==> src/rtl/bin_map_packer_if.sv <==
// +----------------------------------------------------------------------------+
// | bin_map_packer_if : decision-bit input and packed-word output handshake   |
// | Rev 1.0                                                                    |
// +----------------------------------------------------------------------------+
`default_nettype none

interface bin_map_packer_if #(
  parameter int OW = 16
);
  logic          iEN;
  logic          iDATA;
  logic          oVALID;
  logic          iREADY;
  logic [OW-1:0] oDATA;
  logic          oLAST;

  modport slave (
    input  iEN,
    input  iDATA,
    input  iREADY,
    output oVALID,
    output oDATA,
    output oLAST
  );

  modport master (
    output iEN,
    output iDATA,
    output iREADY,
    input  oVALID,
    input  oDATA,
    input  oLAST
  );
endinterface

`default_nettype wire

==> src/rtl/bin_map_packer.sv <==
// +----------------------------------------------------------------------------+
// | bin_map_packer : packs per-bin threshold decisions into OW-bit words with  |
// | frame tagging and a show-ahead output FIFO. Rev 1.0                        |
// +----------------------------------------------------------------------------+
`default_nettype none

module bin_map_packer #(
  parameter int OW         = 16,
  parameter int FRAME_BITS = 1024,
  parameter int DEPTH      = 4
) (
  input  wire logic         iCLK,
  input  wire logic         iRSTn,
  input  wire logic         iCLR,
  bin_map_packer_if.slave   bus,
  output logic              oFRAME_DONE,
  output logic              oOVF
);

  localparam int c_BW = (OW > 1) ? $clog2(OW) : 1;
  localparam int c_AW = (DEPTH > 1) ? $clog2(DEPTH) : 1;
  localparam int c_CW = $clog2(DEPTH + 1);

  localparam logic [c_BW-1:0] c_BIT_LAST = c_BW'(OW - 1);
  localparam logic [16:0]     c_FRM_LAST = 17'(FRAME_BITS - 1);
  localparam logic [c_AW-1:0] c_PTR_LAST = c_AW'(DEPTH - 1);
  localparam logic [c_CW-1:0] c_FULL     = c_CW'(DEPTH);

  logic [OW-1:0]   r_asm;
  logic [c_BW-1:0] r_bit_cnt;
  logic [16:0]     r_frm_cnt;
  logic [OW-1:0]   r_mem_data [DEPTH];
  logic            r_mem_last [DEPTH];
  logic [c_AW-1:0] r_wptr;
  logic [c_AW-1:0] r_rptr;
  logic [c_CW-1:0] r_count;
  logic            r_frame_done;
  logic            r_ovf;

  logic            w_accept;
  logic            w_frm_end;
  logic            w_word_end;
  logic [OW-1:0]   w_word;
  logic            w_valid;
  logic            w_full;
  logic            w_pop;
  logic            w_push;
  logic            w_drop;

  assign w_accept   = bus.iEN && !iCLR;
  assign w_frm_end  = w_accept && (r_frm_cnt == c_FRM_LAST);
  // Word and frame limits hitting together still yield a single completion.
  assign w_word_end = w_accept && ((r_bit_cnt == c_BIT_LAST) || (r_frm_cnt == c_FRM_LAST));

  always_comb begin
    w_word            = r_asm;
    w_word[r_bit_cnt] = bus.iDATA;
  end

  assign w_valid = (r_count != '0);
  assign w_full  = (r_count == c_FULL);
  assign w_pop   = w_valid && bus.iREADY && !iCLR;
  assign w_push  = w_word_end && (!w_full || w_pop);
  assign w_drop  = w_word_end && w_full && !w_pop;

  always_ff @(posedge iCLK or negedge iRSTn) begin
    if (!iRSTn) begin
      r_asm        <= '0;
      r_bit_cnt    <= '0;
      r_frm_cnt    <= '0;
      r_frame_done <= 1'b0;
      r_ovf        <= 1'b0;
    end else if (iCLR) begin
      r_asm        <= '0;
      r_bit_cnt    <= '0;
      r_frm_cnt    <= '0;
      r_frame_done <= 1'b0;
      r_ovf        <= 1'b0;
    end else begin
      r_frame_done <= w_frm_end;
      r_ovf        <= r_ovf | w_drop;
      if (w_accept) begin
        if (w_word_end) begin
          r_asm     <= '0;
          r_bit_cnt <= '0;
        end else begin
          r_asm     <= w_word;
          r_bit_cnt <= r_bit_cnt + c_BW'(1);
        end
        r_frm_cnt <= w_frm_end ? '0 : r_frm_cnt + 17'd1;
      end
    end
  end

  always_ff @(posedge iCLK or negedge iRSTn) begin
    if (!iRSTn) begin
      r_wptr  <= '0;
      r_rptr  <= '0;
      r_count <= '0;
    end else if (iCLR) begin
      r_wptr  <= '0;
      r_rptr  <= '0;
      r_count <= '0;
    end else begin
      if (w_push) begin
        r_wptr <= (r_wptr == c_PTR_LAST) ? '0 : r_wptr + c_AW'(1);
      end
      if (w_pop) begin
        r_rptr <= (r_rptr == c_PTR_LAST) ? '0 : r_rptr + c_AW'(1);
      end
      case ({w_push, w_pop})
        2'b10:   r_count <= r_count + c_CW'(1);
        2'b01:   r_count <= r_count - c_CW'(1);
        default: r_count <= r_count;
      endcase
    end
  end

  // Storage needs no reset: outputs are masked whenever the FIFO is empty.
  always_ff @(posedge iCLK) begin
    if (w_push) begin
      r_mem_data[r_wptr] <= w_word;
      r_mem_last[r_wptr] <= w_frm_end;
    end
  end

  assign bus.oVALID = w_valid;
  assign bus.oDATA  = w_valid ? r_mem_data[r_rptr] : '0;
  assign bus.oLAST  = w_valid ? r_mem_last[r_rptr] : 1'b0;
  assign oFRAME_DONE = r_frame_done;
  assign oOVF        = r_ovf;

endmodule

`default_nettype wire

==> src/flat_wrapper.sv <==
// flat-port wrapper written by rule: the top's interface ports become plain ports
module bin_map_packer_flat 
#(
  parameter int OW         = 16,
  parameter int FRAME_BITS = 1024,
  parameter int DEPTH      = 4
)
  (iCLK, iRSTn, iCLR, oFRAME_DONE, oOVF, bus_iEN, bus_iDATA, bus_iREADY, bus_oVALID, bus_oDATA, bus_oLAST);
  bin_map_packer_if #(.OW(OW)) bus_i ();
  input  wire logic iCLK;
  input  wire logic iRSTn;
  input  wire logic iCLR;
  output logic oFRAME_DONE;
  output logic oOVF;
  input wire logic [$bits(bus_i.iEN)-1:0] bus_iEN;
  input wire logic [$bits(bus_i.iDATA)-1:0] bus_iDATA;
  input wire logic [$bits(bus_i.iREADY)-1:0] bus_iREADY;
  output wire logic [$bits(bus_i.oVALID)-1:0] bus_oVALID;
  output wire logic [$bits(bus_i.oDATA)-1:0] bus_oDATA;
  output wire logic [$bits(bus_i.oLAST)-1:0] bus_oLAST;
  assign bus_i.iEN = bus_iEN;
  assign bus_i.iDATA = bus_iDATA;
  assign bus_i.iREADY = bus_iREADY;
  assign bus_oVALID = bus_i.oVALID;
  assign bus_oDATA = bus_i.oDATA;
  assign bus_oLAST = bus_i.oLAST;
  bin_map_packer #(.OW(OW), .FRAME_BITS(FRAME_BITS), .DEPTH(DEPTH)) u_core (.iCLK(iCLK), .iRSTn(iRSTn), .iCLR(iCLR), .bus(bus_i), .oFRAME_DONE(oFRAME_DONE), .oOVF(oOVF));
endmodule
==> config.mk <==
export PLATFORM = asap7
export DESIGN_NAME = bin_map_packer_flat
export DESIGN_NICKNAME = d
export VERILOG_FILES = /design/src/rtl/bin_map_packer_if.sv /design/src/rtl/bin_map_packer.sv /design/src/flat_wrapper.sv
export SDC_FILE = /design/constraint.sdc
export NUM_CORES = 1
export LEC_CHECK = 0
export BUFFER_PORTS_ARGS = -buffer_cell BUFx2_ASAP7_75t_R
export CORE_ASPECT_RATIO = 0.9
export CORE_MARGIN = 1.2
export CORE_UTILIZATION = 66
export CORNER = BC
export CTS_CLUSTER_SIZE = 24
export DETAILED_ROUTE_END_ITERATION = 8
export HOLD_SLACK_MARGIN = 3.0
export PLACE_DENSITY_LB_ADDON = 0.3
export SYNTH_ARGS = -nofsm -noshare
export SYNTH_HDL_FRONTEND = slang
export SYNTH_SLANG_ARGS = --single-unit
==> constraint.sdc <==
# times in ps, capacitances in fF
create_clock -name iCLK -period 670 [get_ports iCLK]
set_clock_uncertainty 20 [all_clocks]
set_input_delay 33.5 -clock iCLK [delete_from_list [all_inputs] [get_ports iCLK]]
set_output_delay 33.5 -clock iCLK [all_outputs]
set_load 3 [all_outputs]
==> asap7_excerpts/config.mk <==
# Excerpt of asap7/config.mk
# The design's config.mk overrides what is set with ?=.
export DONT_USE_CELLS          = *x1p*_ASAP7* *xp*_ASAP7*
export DONT_USE_CELLS          += SDF* ICG*
export MIN_ROUTING_LAYER       ?= M2
export MIN_CLK_ROUTING_LAYER   ?= M4
export MAX_ROUTING_LAYER       ?= M7
==> asap7_excerpts/tech.lef <==
# Excerpt of asap7/lef/asap7_tech_1x_201209.lef
LAYER M1
  TYPE ROUTING ;
  DIRECTION VERTICAL ;
  PITCH 0.036 ;
  WIDTH 0.018 ;
END M1
LAYER M2
  TYPE ROUTING ;
  DIRECTION HORIZONTAL ;
  WIDTH 0.018 ;
  PITCH 0.045 0.036 ;
END M2
LAYER M3
  TYPE ROUTING ;
  DIRECTION VERTICAL ;
  PITCH 0.036 ;
  WIDTH 0.018 ;
END M3
LAYER M4
  TYPE ROUTING ;
  DIRECTION HORIZONTAL ;
  PITCH 0.048 ;
  WIDTH 0.024 ;
END M4
LAYER M5
  TYPE ROUTING ;
  DIRECTION VERTICAL ;
  PITCH 0.048 ;
  WIDTH 0.024 ;
END M5
LAYER M6
  TYPE ROUTING ;
  DIRECTION HORIZONTAL ;
  PITCH 0.064 ;
  WIDTH 0.032 ;
END M6
LAYER M7
  TYPE ROUTING ;
  DIRECTION VERTICAL ;
  PITCH 0.064 ;
  WIDTH 0.032 ;
  TYPE ROUTING ;
  DIRECTION VERTICAL ;
END M7
# Excerpt of asap7/lef/asap7sc7p5t_28_R_1x_220121a.lef
SITE asap7sc7p5t
  CLASS CORE ;
  SIZE 0.054 BY 0.270 ;
END asap7sc7p5t
==> asap7_excerpts/setRC.tcl <==
# Excerpt of asap7/setRC.tcl
# Resistance in kohm and capacitance in fF, per um of wire. Final timing uses extracted values instead.
set_layer_rc -layer M2 -resistance 4.62311E-02 -capacitance 1.84542E-01
set_layer_rc -layer M3 -resistance 3.63251E-02 -capacitance 1.53955E-01
set_layer_rc -layer M4 -resistance 2.03083E-02 -capacitance 1.89434E-01
set_layer_rc -layer M5 -resistance 1.93005E-02 -capacitance 1.71593E-01
set_layer_rc -layer M6 -resistance 1.18619E-02 -capacitance 1.76146E-01
set_layer_rc -layer M7 -resistance 1.25311E-02 -capacitance 1.47030E-01
set_wire_rc -signal -resistance 3.23151E-02 -capacitance 1.73323E-01
set_wire_rc -clock -resistance 5.13971E-02 -capacitance 1.44549E-01
==> asap7_excerpts/cells.lib <==
/* An excerpt, not the whole library; the values are those that the flow read. Cells: for some kinds
   of gate, the type with the most total area after synthesis of the first run. It also covers part
   of the worst setup path after layout of the first run. Delay tables are given for some arcs of
   that path. Where several tables fit an arc's edges, the slowest sets its delay; tables that set
   no delay on this path are left out. Units and nominal conditions, the same in each file, are
   given once. Everything else is left out. */
/* asap7/lib/NLDM/asap7sc7p5t_AO_RVT_FF_nldm_211120.lib.gz */
library (asap7sc7p5t_AO_RVT_FF_nldm_211120) {
  delay_model : table_lookup;
  capacitive_load_unit (1,ff);
  leakage_power_unit : "1pW";
  time_unit : "1ps";
  voltage_unit : "1V";
  nom_temperature : 0;
  nom_voltage : 0.77;
  operating_conditions (PVT_0P77V_0C) {
    process : 1;
    temperature : 0;
    voltage : 0.77;
  }
  lu_table_template (delay_template_7x7_x1) {
    variable_1 : input_net_transition;
    variable_2 : total_output_net_capacitance;
  }
  cell (AOI21x1_ASAP7_75t_R) {
    area : 0.11664;
    pin (Y) {
      direction : output;
      function : "(!A1 * !B) + (!A2 * !B)";
      timing () {
        related_pin : "B";
        timing_sense : negative_unate;
        timing_type : combinational;
        when : "(A1 * !A2)";
        cell_fall (delay_template_7x7_x1) {
          index_1 ("5, 10, 20, 40, 80, 160, 320");
          index_2 ("0.36, 0.72, 1.44, 2.88, 5.76, 11.52, 23.04");
          values ( \
            "4.49521, 5.20291, 6.55455, 9.24786, 14.3432, 24.3733, 44.3596", \
            "5.55736, 6.48864, 8.12205, 10.7903, 15.9704, 26.0171, 45.893", \
            "6.92996, 8.177, 10.2935, 13.6661, 19.081, 29.1646, 49.1058", \
            "8.7669, 10.3678, 13.1575, 17.6704, 24.6527, 35.6503, 55.5246", \
            "11.2195, 13.2521, 16.8531, 22.5878, 32.0359, 46.455, 68.7293", \
            "14.1036, 16.7391, 21.3972, 29.1406, 41.4509, 60.7632, 90.0763", \
            "16.8282, 20.3894, 26.6167, 36.9627, 53.321, 79.154, 118.192" \
          );
        }
      }
    }
    pin (A1) {
      direction : input;
      capacitance : 1.23979;
    }
    pin (A2) {
      direction : input;
      capacitance : 1.08977;
    }
    pin (B) {
      direction : input;
      capacitance : 1.24162;
    }
  }
}
/* asap7/lib/NLDM/asap7sc7p5t_INVBUF_RVT_FF_nldm_220122.lib.gz */
library (asap7sc7p5t_INVBUF_RVT_FF_nldm_211120) {
  cell (BUFx2_ASAP7_75t_R) {
    area : 0.0729;
    leakage_power () {
      value : 86.9786;
    }
    pin (Y) {
      direction : output;
      function : "A";
    }
    pin (A) {
      direction : input;
      capacitance : 0.577042;
    }
  }
  cell (INVx1_ASAP7_75t_R) {
    area : 0.04374;
    leakage_power () {
      value : 32.6162;
    }
    pin (Y) {
      direction : output;
      function : "!A";
    }
    pin (A) {
      direction : input;
      capacitance : 0.683716;
    }
  }
}
/* asap7/lib/NLDM/asap7sc7p5t_OA_RVT_FF_nldm_211120.lib.gz */
library (asap7sc7p5t_OA_RVT_FF_nldm_211120) {
  lu_table_template (delay_template_7x7_x1) {
    variable_1 : input_net_transition;
    variable_2 : total_output_net_capacitance;
  }
  cell (OA21x2_ASAP7_75t_R) {
    area : 0.10206;
    leakage_power () {
      value : 118.393;
    }
    pin (Y) {
      direction : output;
      function : "(A1 * B) + (A2 * B)";
      timing () {
        related_pin : "B";
        timing_sense : positive_unate;
        timing_type : combinational;
        when : "(A1 * !A2)";
        cell_rise (delay_template_7x7_x1) {
          index_1 ("5, 10, 20, 40, 80, 160, 320");
          index_2 ("1.44, 2.88, 5.76, 11.52, 23.04, 46.08, 92.16");
          values ( \
            "16.2206, 18.7715, 23.1502, 31.1067, 46.4611, 76.8978, 137.659", \
            "17.1387, 19.688, 24.067, 32.0298, 47.3849, 77.8255, 138.587", \
            "18.9316, 21.4773, 25.8598, 33.8223, 49.1643, 79.6105, 140.368", \
            "21.713, 24.3251, 28.7729, 36.8195, 52.1936, 82.6403, 143.418", \
            "25.7161, 28.3808, 32.8934, 40.9589, 56.4464, 86.9932, 147.727", \
            "31.0501, 33.8855, 38.5195, 46.6284, 62.1785, 92.6434, 153.608", \
            "37.5161, 40.666, 45.6937, 54.1401, 69.7116, 100.244, 161.192" \
          );
        }
      }
    }
    pin (A1) {
      direction : input;
      capacitance : 0.618357;
    }
    pin (A2) {
      direction : input;
      capacitance : 0.64849;
    }
    pin (B) {
      direction : input;
      capacitance : 0.636321;
    }
  }
}
/* asap7/lib/NLDM/asap7sc7p5t_SIMPLE_RVT_FF_nldm_211120.lib.gz */
library (asap7sc7p5t_SIMPLE_RVT_FF_nldm_250407) {
  lu_table_template (delay_template_7x7) {
    variable_1 : input_net_transition;
    variable_2 : total_output_net_capacitance;
  }
  cell (NAND2x1_ASAP7_75t_R) {
    area : 0.08748;
    cell_leakage_power : 73.0228;
    leakage_power () {
      value : 73.0228;
    }
    pin (Y) {
      direction : output;
      function : "(!A) + (!B)";
    }
    pin (A) {
      direction : input;
      capacitance : 1.07898;
    }
    pin (B) {
      direction : input;
      capacitance : 1.08055;
    }
  }
  cell (OR4x1_ASAP7_75t_R) {
    area : 0.10206;
    pin (Y) {
      direction : output;
      function : "(A) + (B) + (C) + (D)";
      timing () {
        related_pin : "A";
        timing_sense : positive_unate;
        timing_type : combinational;
        cell_fall (delay_template_7x7) {
          index_1 ("5, 10, 20, 40, 80, 160, 320");
          index_2 ("0.72, 1.44, 2.88, 5.76, 11.52, 23.04, 46.08");
          values ( \
            "21.6998, 24.5747, 29.284, 37.2037, 51.3206, 78.2612, 131.569", \
            "22.7491, 25.6279, 30.3266, 38.2458, 52.3677, 79.3021, 132.608", \
            "25.4538, 28.3186, 33.0125, 40.9382, 55.0602, 81.9959, 135.314", \
            "30.3312, 33.297, 38.0753, 46.0905, 60.2347, 87.1943, 140.498", \
            "37.6556, 40.5978, 45.3613, 53.4889, 67.9403, 95.1434, 148.431", \
            "48.9856, 52.0806, 56.9736, 65.1252, 79.5009, 106.748, 160.398", \
            "67.2928, 70.6477, 75.931, 84.2752, 98.6505, 125.812, 179.486" \
          );
        }
      }
    }
    pin (A) {
      direction : input;
      capacitance : 0.65693;
    }
    pin (B) {
      direction : input;
      capacitance : 0.613645;
    }
    pin (C) {
      direction : input;
      capacitance : 0.612334;
    }
    pin (D) {
      direction : input;
      capacitance : 0.630443;
    }
  }
}
/* asap7/lib/NLDM/asap7sc7p5t_SEQ_RVT_FF_nldm_220123.lib */
library (asap7sc7p5t_SEQ_RVT_FF_nldm_220123) {
  cell (DFFHQNx1_ASAP7_75t_R) {
    area : 0.2916;
    leakage_power () {
      value : 150.698;
    }
    pin (QN) {
      direction : output;
      function : "IQN";
    }
    pin (CLK) {
      direction : input;
      capacitance : 0.52201;
    }
    pin (D) {
      direction : input;
      capacitance : 0.62135;
    }
    ff (IQN,IQNN) {
      clocked_on : "CLK";
      next_state : "!D";
    }
  }
}
* The excerpt's cells in the synthesized netlist of the first run
** Instances and area
- DFFHQNx1 :: number 68, area of all instances 19.829 sq um
- OA21x2 :: number 99, area of all instances 10.104 sq um
- NAND2x1 :: number 112, area of all instances 9.798 sq um
- INVx1 :: number 65, area of all instances 2.843 sq um
- BUFx2 :: number 31, area of all instances 2.260 sq um
- OR4x1 :: number 16, area of all instances 1.633 sq um
- AOI21x1 :: number 4, area of all instances 0.467 sq um
- types not in the excerpt (27) :: number 233, area of all instances 37.675 sq um
- all cells :: number 628, area of all instances 84.608 sq um

* Cell delays on the worst setup path of the routed design of the first run
Loads are pin plus wire capacitance. Wire resistance can move a delay away from a plain table lookup.
** Start of the path
- Path kind :: register to register
- Launch clock arrival :: 60.8 ps
** Arcs
- DFFASRHQNx1 :: pins CLK -> QN, edges rise -> fall, wire delay to the input 0.0 ps, slew at the input 10.4 ps, load 10.25 fF, arc delay 69.6 ps, arrival at the output 130.4 ps
- OR4x1 :: pins A -> Y, edges fall -> fall, wire delay to the input 1.1 ps, slew at the input 65.5 ps, load 3.51 fF, arc delay 44.4 ps, arrival at the output 175.9 ps
- NOR3x1 :: pins C -> Y, edges fall -> rise, wire delay to the input 0.3 ps, slew at the input 25.5 ps, load 5.20 fF, arc delay 24.3 ps, arrival at the output 200.5 ps
- AOI21x1 :: pins B -> Y, edges rise -> fall, wire delay to the input 0.5 ps, slew at the input 41.1 ps, load 15.45 fF, arc delay 41.3 ps, arrival at the output 242.3 ps
- OR4x1 :: pins D -> Y, edges fall -> fall, wire delay to the input 2.7 ps, slew at the input 78.4 ps, load 35.62 fF, arc delay 107.1 ps, arrival at the output 352.1 ps
- NAND2x1 :: pins B -> Y, edges fall -> rise, wire delay to the input 25.4 ps, slew at the input 213.1 ps, load 0.96 fF, arc delay 32.2 ps, arrival at the output 409.6 ps
- OA21x2 :: pins B -> Y, edges rise -> rise, wire delay to the input 0.1 ps, slew at the input 35.3 ps, load 1.08 fF, arc delay 20.4 ps, arrival at the output 430.1 ps
** At the end point
- Data arrival time :: 430.2 ps
- Data required time :: 702.5 ps
- Path slack :: 272.3 ps

==> results.sh, run 1 <==
export IMPL_cp_max_fo=34
export IMPL_routed_via_density=7.46
export IMPL_num_vias=5805
export IMPL_max_stage_delay_ps=107
export IMPL_drtIter0Drc=191
export IMPL_fillers=592
export IMPL_route_final_wire_length_um=1510
export IMPL_start_kind="flop"
export IMPL_cp_num_cells=6
export IMPL_fmax_mhz=2510
export IMPL_io_buffers=25
export IMPL_place_congestion=0.580
export IMPL_dieArea_um2=188
export IMPL_rsz0062_at_grt="false"
export IMPL_crit_top_cell="OR4x1"
export IMPL_slowest_stage="OR4x1"
export IMPL_ys_ff_latch=114
export IMPL_cts_sinks=114
export IMPL_cts_setup_buffers=0
export IMPL_finalHoldViolations=0
export IMPL_worstSetupPathType="reg -> reg"
export IMPL_whs_path_depth=5
export IMPL_holdWs_ps=4.50
export IMPL_overflow=0
export IMPL_initial_core_util=0.676
export IMPL_worstRegToRegCells=6
export IMPL_cellLeakagePower_nw=58.4
export IMPL_drt_pass1_iterations=4
export IMPL_power_total_w=0.000674
export IMPL_grt_pass1_wl_um=2500
export IMPL_critical_path_cell_chain="OR4x1 > NOR3x1 > AOI21x1 > OR4x1 > NAND2x1 > OA21x2"
export IMPL_num_rows=39
export IMPL_final_period_utilization=0.594
export IMPL_finalSetupViolations=0
export IMPL_slew_headroom=0.236
export IMPL_grt_max_degree=71
export IMPL_cap_violations=0
export IMPL_yosysUniqueCellTypes=34
export IMPL_clock_tree_root_cell="BUFx4"
export IMPL_io_pins=26
export IMPL_slew_violations=0
export IMPL_peakVddDrop_mv=2.79
export IMPL_ant_nets=0
export IMPL_die_h_um=13.1
export IMPL_synth_area_per_cell_um2=0.135
export IMPL_tritoncts="done"
export IMPL_required_ps=703
export IMPL_drive_above_1_share=0.350
export IMPL_synthesis_area_um2=84.6
export IMPL_diodes=0
export IMPL_clockBufferDepth=2
export IMPL_status="finished, final reports clean"
export IMPL_wl_m2_um=538
export IMPL_period_needed_ps=398
export IMPL_die_x_um=14.3
export IMPL_critical_path_top_delay_family="simple AND/OR/NAND/NOR gates"
export IMPL_cts_buffers_inserted=17
export IMPL_synthCells=628
export IMPL_drcViolationCount=0
export IMPL_core_um2=125
export IMPL_crit_buf_inv=0
export IMPL_wl_m4_um=151
export IMPL_arrival_ps=430
export IMPL_nets=693
export IMPL_tightest_slew_ps=244
export IMPL_gr_usage_all_layers=0.100
export IMPL_cts_clk_slew_worst_paths_ps=11
export IMPL_powerDensity_nw_per_um2=7210
export IMPL_place_hpwl_um=964
export IMPL_wl_m3_um=789
export IMPL_grt_pass1_vias=5284
export IMPL_htreeDepth=4
export IMPL_wl_per_cell_um=1.94
export IMPL_hold_path_class="in -> reg"
export IMPL_syn_to_final_growth_pct=10.4
export IMPL_synth_warnings=1
export IMPL_seq_area_frac_synth=0.440
export IMPL_finalSetupTns_ps=0
export IMPL_end_kind="flop"
export IMPL_clock_latency_ps=64
-- stage by stage --
stage	utilization	cell area (um2)	worst slack (ps)	std cells
CTS	0.746	93.3	290	776
floorplan	-	86.6	424	673
detailed placement	0.692	86.6	289	733
global placement	0.692	86.6	295	733
global route	0.747	93.4	268	778
finish	0.747	93.4	272	778
-- registers in the layout, summed over array words and instances (netlist names) --
name and flops:
u_core.r_mem_data 64, u_core.r_frm_cnt 17, u_core.r_asm 16, u_core.r_bit_cnt 4, u_core.r_mem_last 4, u_core.r_count 3
u_core.r_rptr 2, u_core.r_wptr 2, u_core.oFRAME_DONE 1, u_core.oOVF 1
-- worst paths after layout --
path                                       from                      end  slack (ps)
max                         u_core.r_bit_cnt[0]  u_core.r_mem_data[0][9]         272
min                                  bus_iREADY        u_core.r_count[2]           4
max reg2reg                 u_core.r_bit_cnt[0]  u_core.r_mem_data[0][9]         272
min reg2reg                u_core.r_mem_last[3]     u_core.r_mem_last[3]          18
max in group asynchronous                 iRSTn          u_core.r_asm[3]         583
min in group asynchronous                 iRSTn     u_core.r_frm_cnt[11]          13
-- placed cells by master (no fill, tap or decap), types with 18 or more instances in the layout --
cell type	synthesis	routed
AND3x1	18	18
AO21x1	25	25
BUFx2	31	40
DFFASRHQNx1	46	46
DFFHQNx1	68	68
INVx1	65	65
NAND2x1	112	112
OA211x2	34	34
OA21x2	99	99
TIEHIx1	1	46
-- cells by family after synthesis --
kind of cell | count (synthesis) | share of synthesized area
AND/OR/NAND/NOR | 205 | 0.220
AO/OA/AOI/OAI | 187 | 0.235
buffers and inverters | 110 | 0.0834
other | 1 | 0.000517
XOR/XNOR | 11 | 0.0209
flip-flops | 114 | 0.440
-- routing by layer --
layer	GRT usage	share of wire
M6	0	0
M2	0.227	0.36
M5	0.0252	0.017
M7	0	0
M3	0.208	0.52
M4	0.0273	0.10
-- cell type report --
class,count,area [um2],area share
Clock buffer,28,5.53,0.0592
Tap cell,78,2.27,0.0243
Tie cell,46,2.01,0.0215
Sequential cell,114,37.3,0.399
Timing Repair Buffer,39,2.86,0.0306
Inverter,66,2.90,0.0311
Clock inverter,4,0.335,0.00359
Multi-Input combinational cell,403,40.2,0.431
-- power breakdown --
| part | total, W | switching [W] | internal (W) |
|---|---|---|---|
| clock network | 0.000343 | 0.000111 | 0.000232 |
| logic | 0.000105 | 0.0000555 | 0.0000499 |
| registers | 0.000225 | 0.00000657 | 0.000218 |
-- cells in the mapped netlist, drive strengths merged --
library cell / instances / area share
OA22: 1 / 0.0017
INV: 66 / 0.034
OAI21: 4 / 0.0055
AO21: 25 / 0.026
XNOR2: 4 / 0.0076
AND3: 18 / 0.019
OR3: 16 / 0.017
AOI211: 2 / 0.0041
TIEHI: 1 / 0.00052
OR2: 9 / 0.0093
NOR3: 1 / 0.0019
OA21: 99 / 0.12
OR4: 17 / 0.021
XOR2: 7 / 0.013
AOI21: 4 / 0.0055
NOR2: 9 / 0.010
OA211: 34 / 0.047
DFFHQN: 68 / 0.23
DFFASRHQN: 46 / 0.21
AO32: 17 / 0.023
OR5: 4 / 0.0057
NAND2: 112 / 0.12
AND4: 3 / 0.0036
BUF: 44 / 0.049
AO211: 1 / 0.0028
NAND3: 1 / 0.0019
AND2: 15 / 0.016
-- worst register-to-register path: cells and delay by family (launching register included) --
kind             cells  stage delay [ps]
AO/OA/AOI/OAI        2               62
AND/OR/NAND/NOR      4              237
flip-flops           1               70
-- repair_timing --
action	in CTS	in global routing
endpoints found under the hold margin	54	5
resized for setup	0	0
hold buffers	11	2
Power figures use the tool's default switching activity.
==> run 2: changes to the inputs <==
ABC_AREA = 1   (was unset)
CORE_UTILIZATION = 56   (was 66)
clock period = 360 ps   (was 670 ps; I/O delays follow)
==> run 2 against run 1 <==
Worst setup slack lost 220 ps. Combinational power grew 92%. Core utilization shrank 9.4 points. Global-route usage shrank 0.93 points. Via count grew 0.64%. First-iteration DRC count shrank 18%. Routed wire length grew 0.27%. Clock power grew 90%. Synthesized cell count grew 1.4%. Clock-buffer cell count shrank 4.
==> results.sh, run 2 <==
export IMPL_status="finished, final reports clean"
export IMPL_synth_area_per_cell_um2=0.133
export IMPL_async_flop_share=0.404
export IMPL_ys_ff_latch=114
export IMPL_reg_top3="u_core.r_mem_data x64, u_core.r_frm_cnt x17, u_core.r_asm x16"
export IMPL_die_x_um=15.4
export IMPL_synth_simple_area_share=0.220
export IMPL_drtIter0Drc=156
export IMPL_num_rows=42
export IMPL_period_needed_ps=310
export IMPL_place_hpwl_um=1010
export IMPL_diodes=0
export IMPL_finalSetupViolations=0
export IMPL_route_final_wire_length_um=1510
export IMPL_fmax_mhz=3230
export IMPL_holdWs_ps=8.35
export IMPL_cts_buffers_inserted=17
export IMPL_grt_pass1_vias=5413
export IMPL_slowest_stage="DFFASRHQNx1"
export IMPL_start_kind="flop"
export IMPL_tritoncts="done"
export IMPL_finalSetupTns_ps=0
export IMPL_clockBufferDepth=2
export IMPL_cap_violations=0
export IMPL_synth_top_area_frac=0.234
export IMPL_wl_m4_um=138
export IMPL_yosys_cell_count_top_type="AO21x1"
export IMPL_synthesis_area_um2=84.9
export IMPL_seq_area_frac_synth=0.439
export IMPL_largest_reg_flops=64
export IMPL_required_ps=392
export IMPL_grt_max_degree=47
export IMPL_yosysUniqueCellTypes=34
export IMPL_grt_pass1_wl_um=2540
export IMPL_slew_violations=0
export IMPL_fin_ws_ps=50.1
export IMPL_crit_top_cell="AND3x4"
export IMPL_clock_tree_root_cell="BUFx4"
export IMPL_drt_pass1_iterations=4
export IMPL_synth_area_leaders="DFFHQNx1 (23%), DFFASRHQNx1 (21%), AO21x1 (12%)"
export IMPL_hold_path_class="in -> async"
export IMPL_dieArea_um2=217
export IMPL_rsz0062_at_grt="false"
export IMPL_synth_warnings=1
export IMPL_cts_clk_slew_worst_paths_ps=11
export IMPL_cts_sinks=114
export IMPL_nets=721
export IMPL_htreeDepth=4
export IMPL_synth_compound_area_share=0.262
export IMPL_num_vias=5842
export IMPL_synth_comb_area_leader="compound AO/OA/AOI/OAI gates"
export IMPL_synth_largest_area_cell="DFFHQNx1"
export IMPL_gr_usage_all_layers=0.0908
export IMPL_worstSetupPathType="reg -> reg"
export IMPL_synth_xor_area_frac=0.00189
export IMPL_peakVddDrop_mv=6.17
export IMPL_drive_above_1_share=0.242
export IMPL_wl_m2_um=589
export IMPL_place_congestion=0.550
export IMPL_end_kind="flop"
export IMPL_cp_max_fo=33
export IMPL_place_ws_ps=52.9
export IMPL_finalHoldViolations=0
export IMPL_clock_latency_ps=62
export IMPL_largest_register="u_core.r_mem_data"
export IMPL_final_cell_count_no_fill=812
export IMPL_powerDensity_nw_per_um2=13400
export IMPL_critical_path_cell_chain="NOR2x1 > AND3x4 > INVx3 > OAI21x1 > AND3x4 > NAND2x2 > OA21x2"
export IMPL_core_um2=146
export IMPL_initial_core_util=0.580
export IMPL_overflow=0
export IMPL_ys_top_cells_by_count="AO21x1 (116), DFFHQNx1 (68), NAND2x1 (65)"
export IMPL_dp_cells=762
export IMPL_synthCells=637
export IMPL_die_h_um=14.1
export IMPL_slew_headroom=0.505
export IMPL_wl_m3_um=753
export IMPL_synthAdderAreaFrac=0
export IMPL_drcViolationCount=0
export IMPL_io_buffers=25
export IMPL_cts_resized=0
export IMPL_cellLeakagePower_nw=57.5
export IMPL_ys_flop_type="DFFHQNx1"
export IMPL_ant_nets=0
export IMPL_routed_via_density=7.19
export IMPL_io_pins=26
export IMPL_wl_per_cell_um=1.86
export IMPL_mostFrequentLayoutCells="AO21x1 (116), DFFHQNx1 (68), NAND2x1 (65), NOR2x1 (60), INVx1 (58)"
export IMPL_syn_to_final_growth_pct=12.6
export IMPL_arrival_ps=342
export IMPL_final_period_utilization=0.861
export IMPL_tightest_slew_ps=158
export IMPL_final_common_cell="AO21x1"
export IMPL_max_stage_delay_ps=62
run 2: power breakdown:
group	leakage [nW]	switching, W	internal (W)
Clock	5.66	0.000219	0.000433
Combinational	38.7	0.000124	0.0000775
Sequential	13.1	0.0000126	0.000411
Total	57.5	0.000356	0.000921
run 2: worst max-delay path, delay by kind of cell, from the launching register on:
kind,cells,cell delay (ps)
buf+inv,1,15
flops,1,62
compound gates,2,56
simple gates,4,134
run 2: layer usage:
| metal | track usage | part of all wire | vias to the layer above |
|---|---|---|---|
| M4 | 0.0269 | 0.091 | 34 |
| M5 | 0.0251 | 0.019 | 0 |
| M1 | - | - | 2252 |
| M3 | 0.181 | 0.50 | 318 |
| M2 | 0.211 | 0.39 | 3238 |
| M7 | 0 | 0 | - |
| M6 | 0 | 0 | 0 |
run 2: final timing paths:
check                                              start                        to  slack (ps)  cells past startpoint
worst max-delay path                 u_core.r_bit_cnt[2]   u_core.r_mem_data[1][6]          50                      7
max in group asynchronous                          iRSTn           u_core.r_asm[6]         273                      5
worst min register to register  u_core.r_mem_data[3][10]  u_core.r_mem_data[3][10]          25                      2
worst min-delay path                               iRSTn          u_core.r_rptr[0]           8                      5
min in group iCLK                              bus_iDATA   u_core.r_mem_data[3][9]           9                      4
worst max register to register       u_core.r_bit_cnt[2]   u_core.r_mem_data[1][6]          50                      7
run 2: area by class of cell:
type / count / area, um2
well taps: 84 / 2.45
clock inverters: 8 / 0.685
multi-input cells: 425 / 41.1
fillers: 719 / 50.8
inverters: 61 / 2.84
repair buffers: 50 / 3.86
tie cells: 46 / 2.01
clock buffers: 24 / 5.34
flip-flops and latches: 114 / 37.3
run 2: what timing repair did:
item,in CTS,in global routing
hold buffers,18,0
hold endpoints to repair,139,0
endpoints found under the setup margin,0,0
setup buffers,0,0
run 2: per-stage QoR:
step / total power, W / area [um2] / utilization
6_report: 0.00128 / 95.6 / 0.653
5_1_grt: 0.00131 / 95.6 / 0.653
4_1_cts: 0.00128 / 95.6 / 0.653
3_5_place_dp: 0.000631 / 88.2 / 0.603
3_3_place_gp: 0.000629 / 88.2 / 0.603
2_1_floorplan: 0.000592 / 86.9 / -
run 2: kinds of logic (layout without fill, tap and decap cells):
group,count (synthesis),in the layout
other,1,46
and+or+nand+nor,198,198
AOI/OAI and AO/OA,226,226
buffers and inverters,97,143
DFF,114,114
xor gates and xnor gates,1,1
==> run 3: changes to the inputs <==
==> constraint.sdc (replaced) <==
# times in ps, capacitances in fF
create_clock -name iCLK -period 360 [get_ports iCLK]
set_clock_uncertainty 20 [all_clocks]
set_input_delay 36 -clock iCLK [delete_from_list [all_inputs] [get_ports iCLK]]
set_output_delay 36 -clock iCLK [all_outputs]
set_load 3 [all_outputs]
==> run 3 against run 2 <==
Sequential cell count unchanged. Worst hold slack worse by 1.1 ps. Die area unchanged. Core utilization down 0.30 points.
==> results.sh, run 3 (synthesis results as in run 2) <==
export IMPL_slew_headroom=0.508
export IMPL_rsz0062_at_grt="false"
export IMPL_diodes=0
export IMPL_place_congestion=0.554
export IMPL_wl_m4_um=146
export IMPL_wl_m2_um=608
export IMPL_tritoncts="done"
export IMPL_syn_to_final_growth_pct=12.0
export IMPL_arrival_ps=256
export IMPL_largest_register="u_core.r_mem_data"
export IMPL_worstSetupStartpoint="u_core.r_rptr[1]"
export IMPL_num_rows=42
export IMPL_hold_path_class="in -> reg"
export IMPL_whs_path_depth=4
export IMPL_io_pins=26
export IMPL_max_stage_delay_ps=49
export IMPL_clock_tree_root_cell="BUFx4"
export IMPL_powerDensity_nw_per_um2=12900
export IMPL_place_ws_ps=55.4
export IMPL_core_um2=146
export IMPL_cts_clk_slew_worst_paths_ps=11
export IMPL_grt_pass1_vias=5253
export IMPL_reg_top3="u_core.r_mem_data x64, u_core.r_frm_cnt x17, u_core.r_asm x16"
export IMPL_place_hpwl_um=1050
export IMPL_clockBufferDepth=2
export IMPL_cts_buffers_inserted=17
export IMPL_initial_core_util=0.580
export IMPL_drtIter0Drc=127
export IMPL_htreeDepth=4
export IMPL_drive_above_1_share=0.242
export IMPL_grt_pass1_wl_um=2500
export IMPL_crit_top_cell="AO21x1"
export IMPL_cap_violations=0
export IMPL_final_common_cell="AO21x1"
export IMPL_worstHoldStart="bus_iEN"
export IMPL_period_needed_ps=312
export IMPL_worstRegToRegCells=8
export IMPL_hold_buffers=11
export IMPL_drt_pass1_iterations=4
export IMPL_cts_setup_buffers=0
export IMPL_power_total_w=0.00123
export IMPL_maxUsedRoutingLayer="M5"
export IMPL_die_h_um=14.1
export IMPL_cellLeakagePower_nw=57.4
export IMPL_drcViolationCount=0
export IMPL_finalSetupTns_ps=0
export IMPL_largest_reg_flops=64
export IMPL_tightest_slew_ps=157
export IMPL_status="finished, final reports clean"
export IMPL_wl_m3_um=734
export IMPL_slowest_stage="INVx1"
export IMPL_fin_ws_ps=47.6
export IMPL_finalHoldViolations=0
export IMPL_io_buffers=25
export IMPL_regToRegStartpoint="u_core.r_bit_cnt[2]"
export IMPL_overflow=0
export IMPL_num_vias=5765
export IMPL_wl_per_cell_um=1.87
export IMPL_grt_max_degree=47
export IMPL_mostFrequentLayoutCells="AO21x1 (116), DFFHQNx1 (68), NAND2x1 (65), NOR2x1 (60), INVx1 (58)"
export IMPL_routed_via_density=7.10
export IMPL_final_period_utilization=0.868
export IMPL_die_x_um=15.4
export IMPL_fmax_mhz=3200
export IMPL_finalSetupViolations=0
export IMPL_critical_path_cell_chain="BUFx3 > INVx1 > AO21x1 > AO21x1 > AOI21x1 > BUFx2"
export IMPL_nets=721
export IMPL_route_final_wire_length_um=1520
export IMPL_cts_resized=0
export IMPL_slew_violations=0
export IMPL_ant_nets=0
export IMPL_start_kind="flop"
export IMPL_dpl_cell_area_um2=88.7
export IMPL_peakVddDrop_mv=5.51
export IMPL_gr_usage_all_layers=0.0894
export IMPL_fin_area_um2=95.1
export IMPL_cp_max_fo=19
export IMPL_cts_sinks=114
export IMPL_worstSetupPathType="reg -> out"
export IMPL_end_kind="output pin"
export IMPL_dieArea_um2=217
export IMPL_clock_latency_ps=61
export IMPL_required_ps=304
==> run 3: changes by cell type in the layout (fill, tap and decap cells not counted), sizes merged <==
cell / delta
INV: -2
BUF: +2
==> run 3: critical path, delay by kind of cell, from the launching register on <==
| family | cells | cell delay, ps |
|---|---|---|
| compound gates | 3 | 55 |
| flops | 1 | 39 |
| buf+inv | 3 | 94 |
==> run 3: where the power goes <==
part	total, W	switching [W]	internal, W
sequential	0.000424	0.0000125	0.000411
clock	0.000602	0.000209	0.000393
combinational	0.000200	0.000123	0.0000769
total	0.00123	0.000344	0.000881
==> run 3: worst paths after layout <==
check                                           to  slack (ps)
setup / recovery                     bus_oDATA[10]          48
hold / removal                 u_core.r_frm_cnt[2]           7
setup reg to reg           u_core.r_mem_data[1][8]          62
hold reg to reg               u_core.r_mem_last[3]          25
max in group asynchronous      u_core.r_bit_cnt[1]         264
min in group asynchronous         u_core.r_rptr[1]          15
==> run 3: through the flow <==
step           instances  utilization  hold slack (ps)
2_1_floorplan        682            -           -0.903
3_3_place_gp         768        0.606             23.8
3_5_place_dp         768        0.606             23.8
4_1_cts              811        0.649             5.57
5_1_grt              812        0.650             4.97
6_report             812        0.650             7.22
==> run 3: cell type report <==
cell class	count	area (um2)
fillers	705	51.2
multi-input cells	425	41.1
flip-flops and latches	114	37.3
clock buffers	26	5.03
repair buffers	50	3.95
inverters	61	2.84
well taps	84	2.45
tie cells	46	2.01
clock inverters	6	0.467
==> run 3: per-layer routing <==
layer,track usage,vias up
M2,0.213,3146
M1,-,2252
M5,0.0244,0
M3,0.172,320
M4,0.0289,47
M7,0,-
M6,0,0
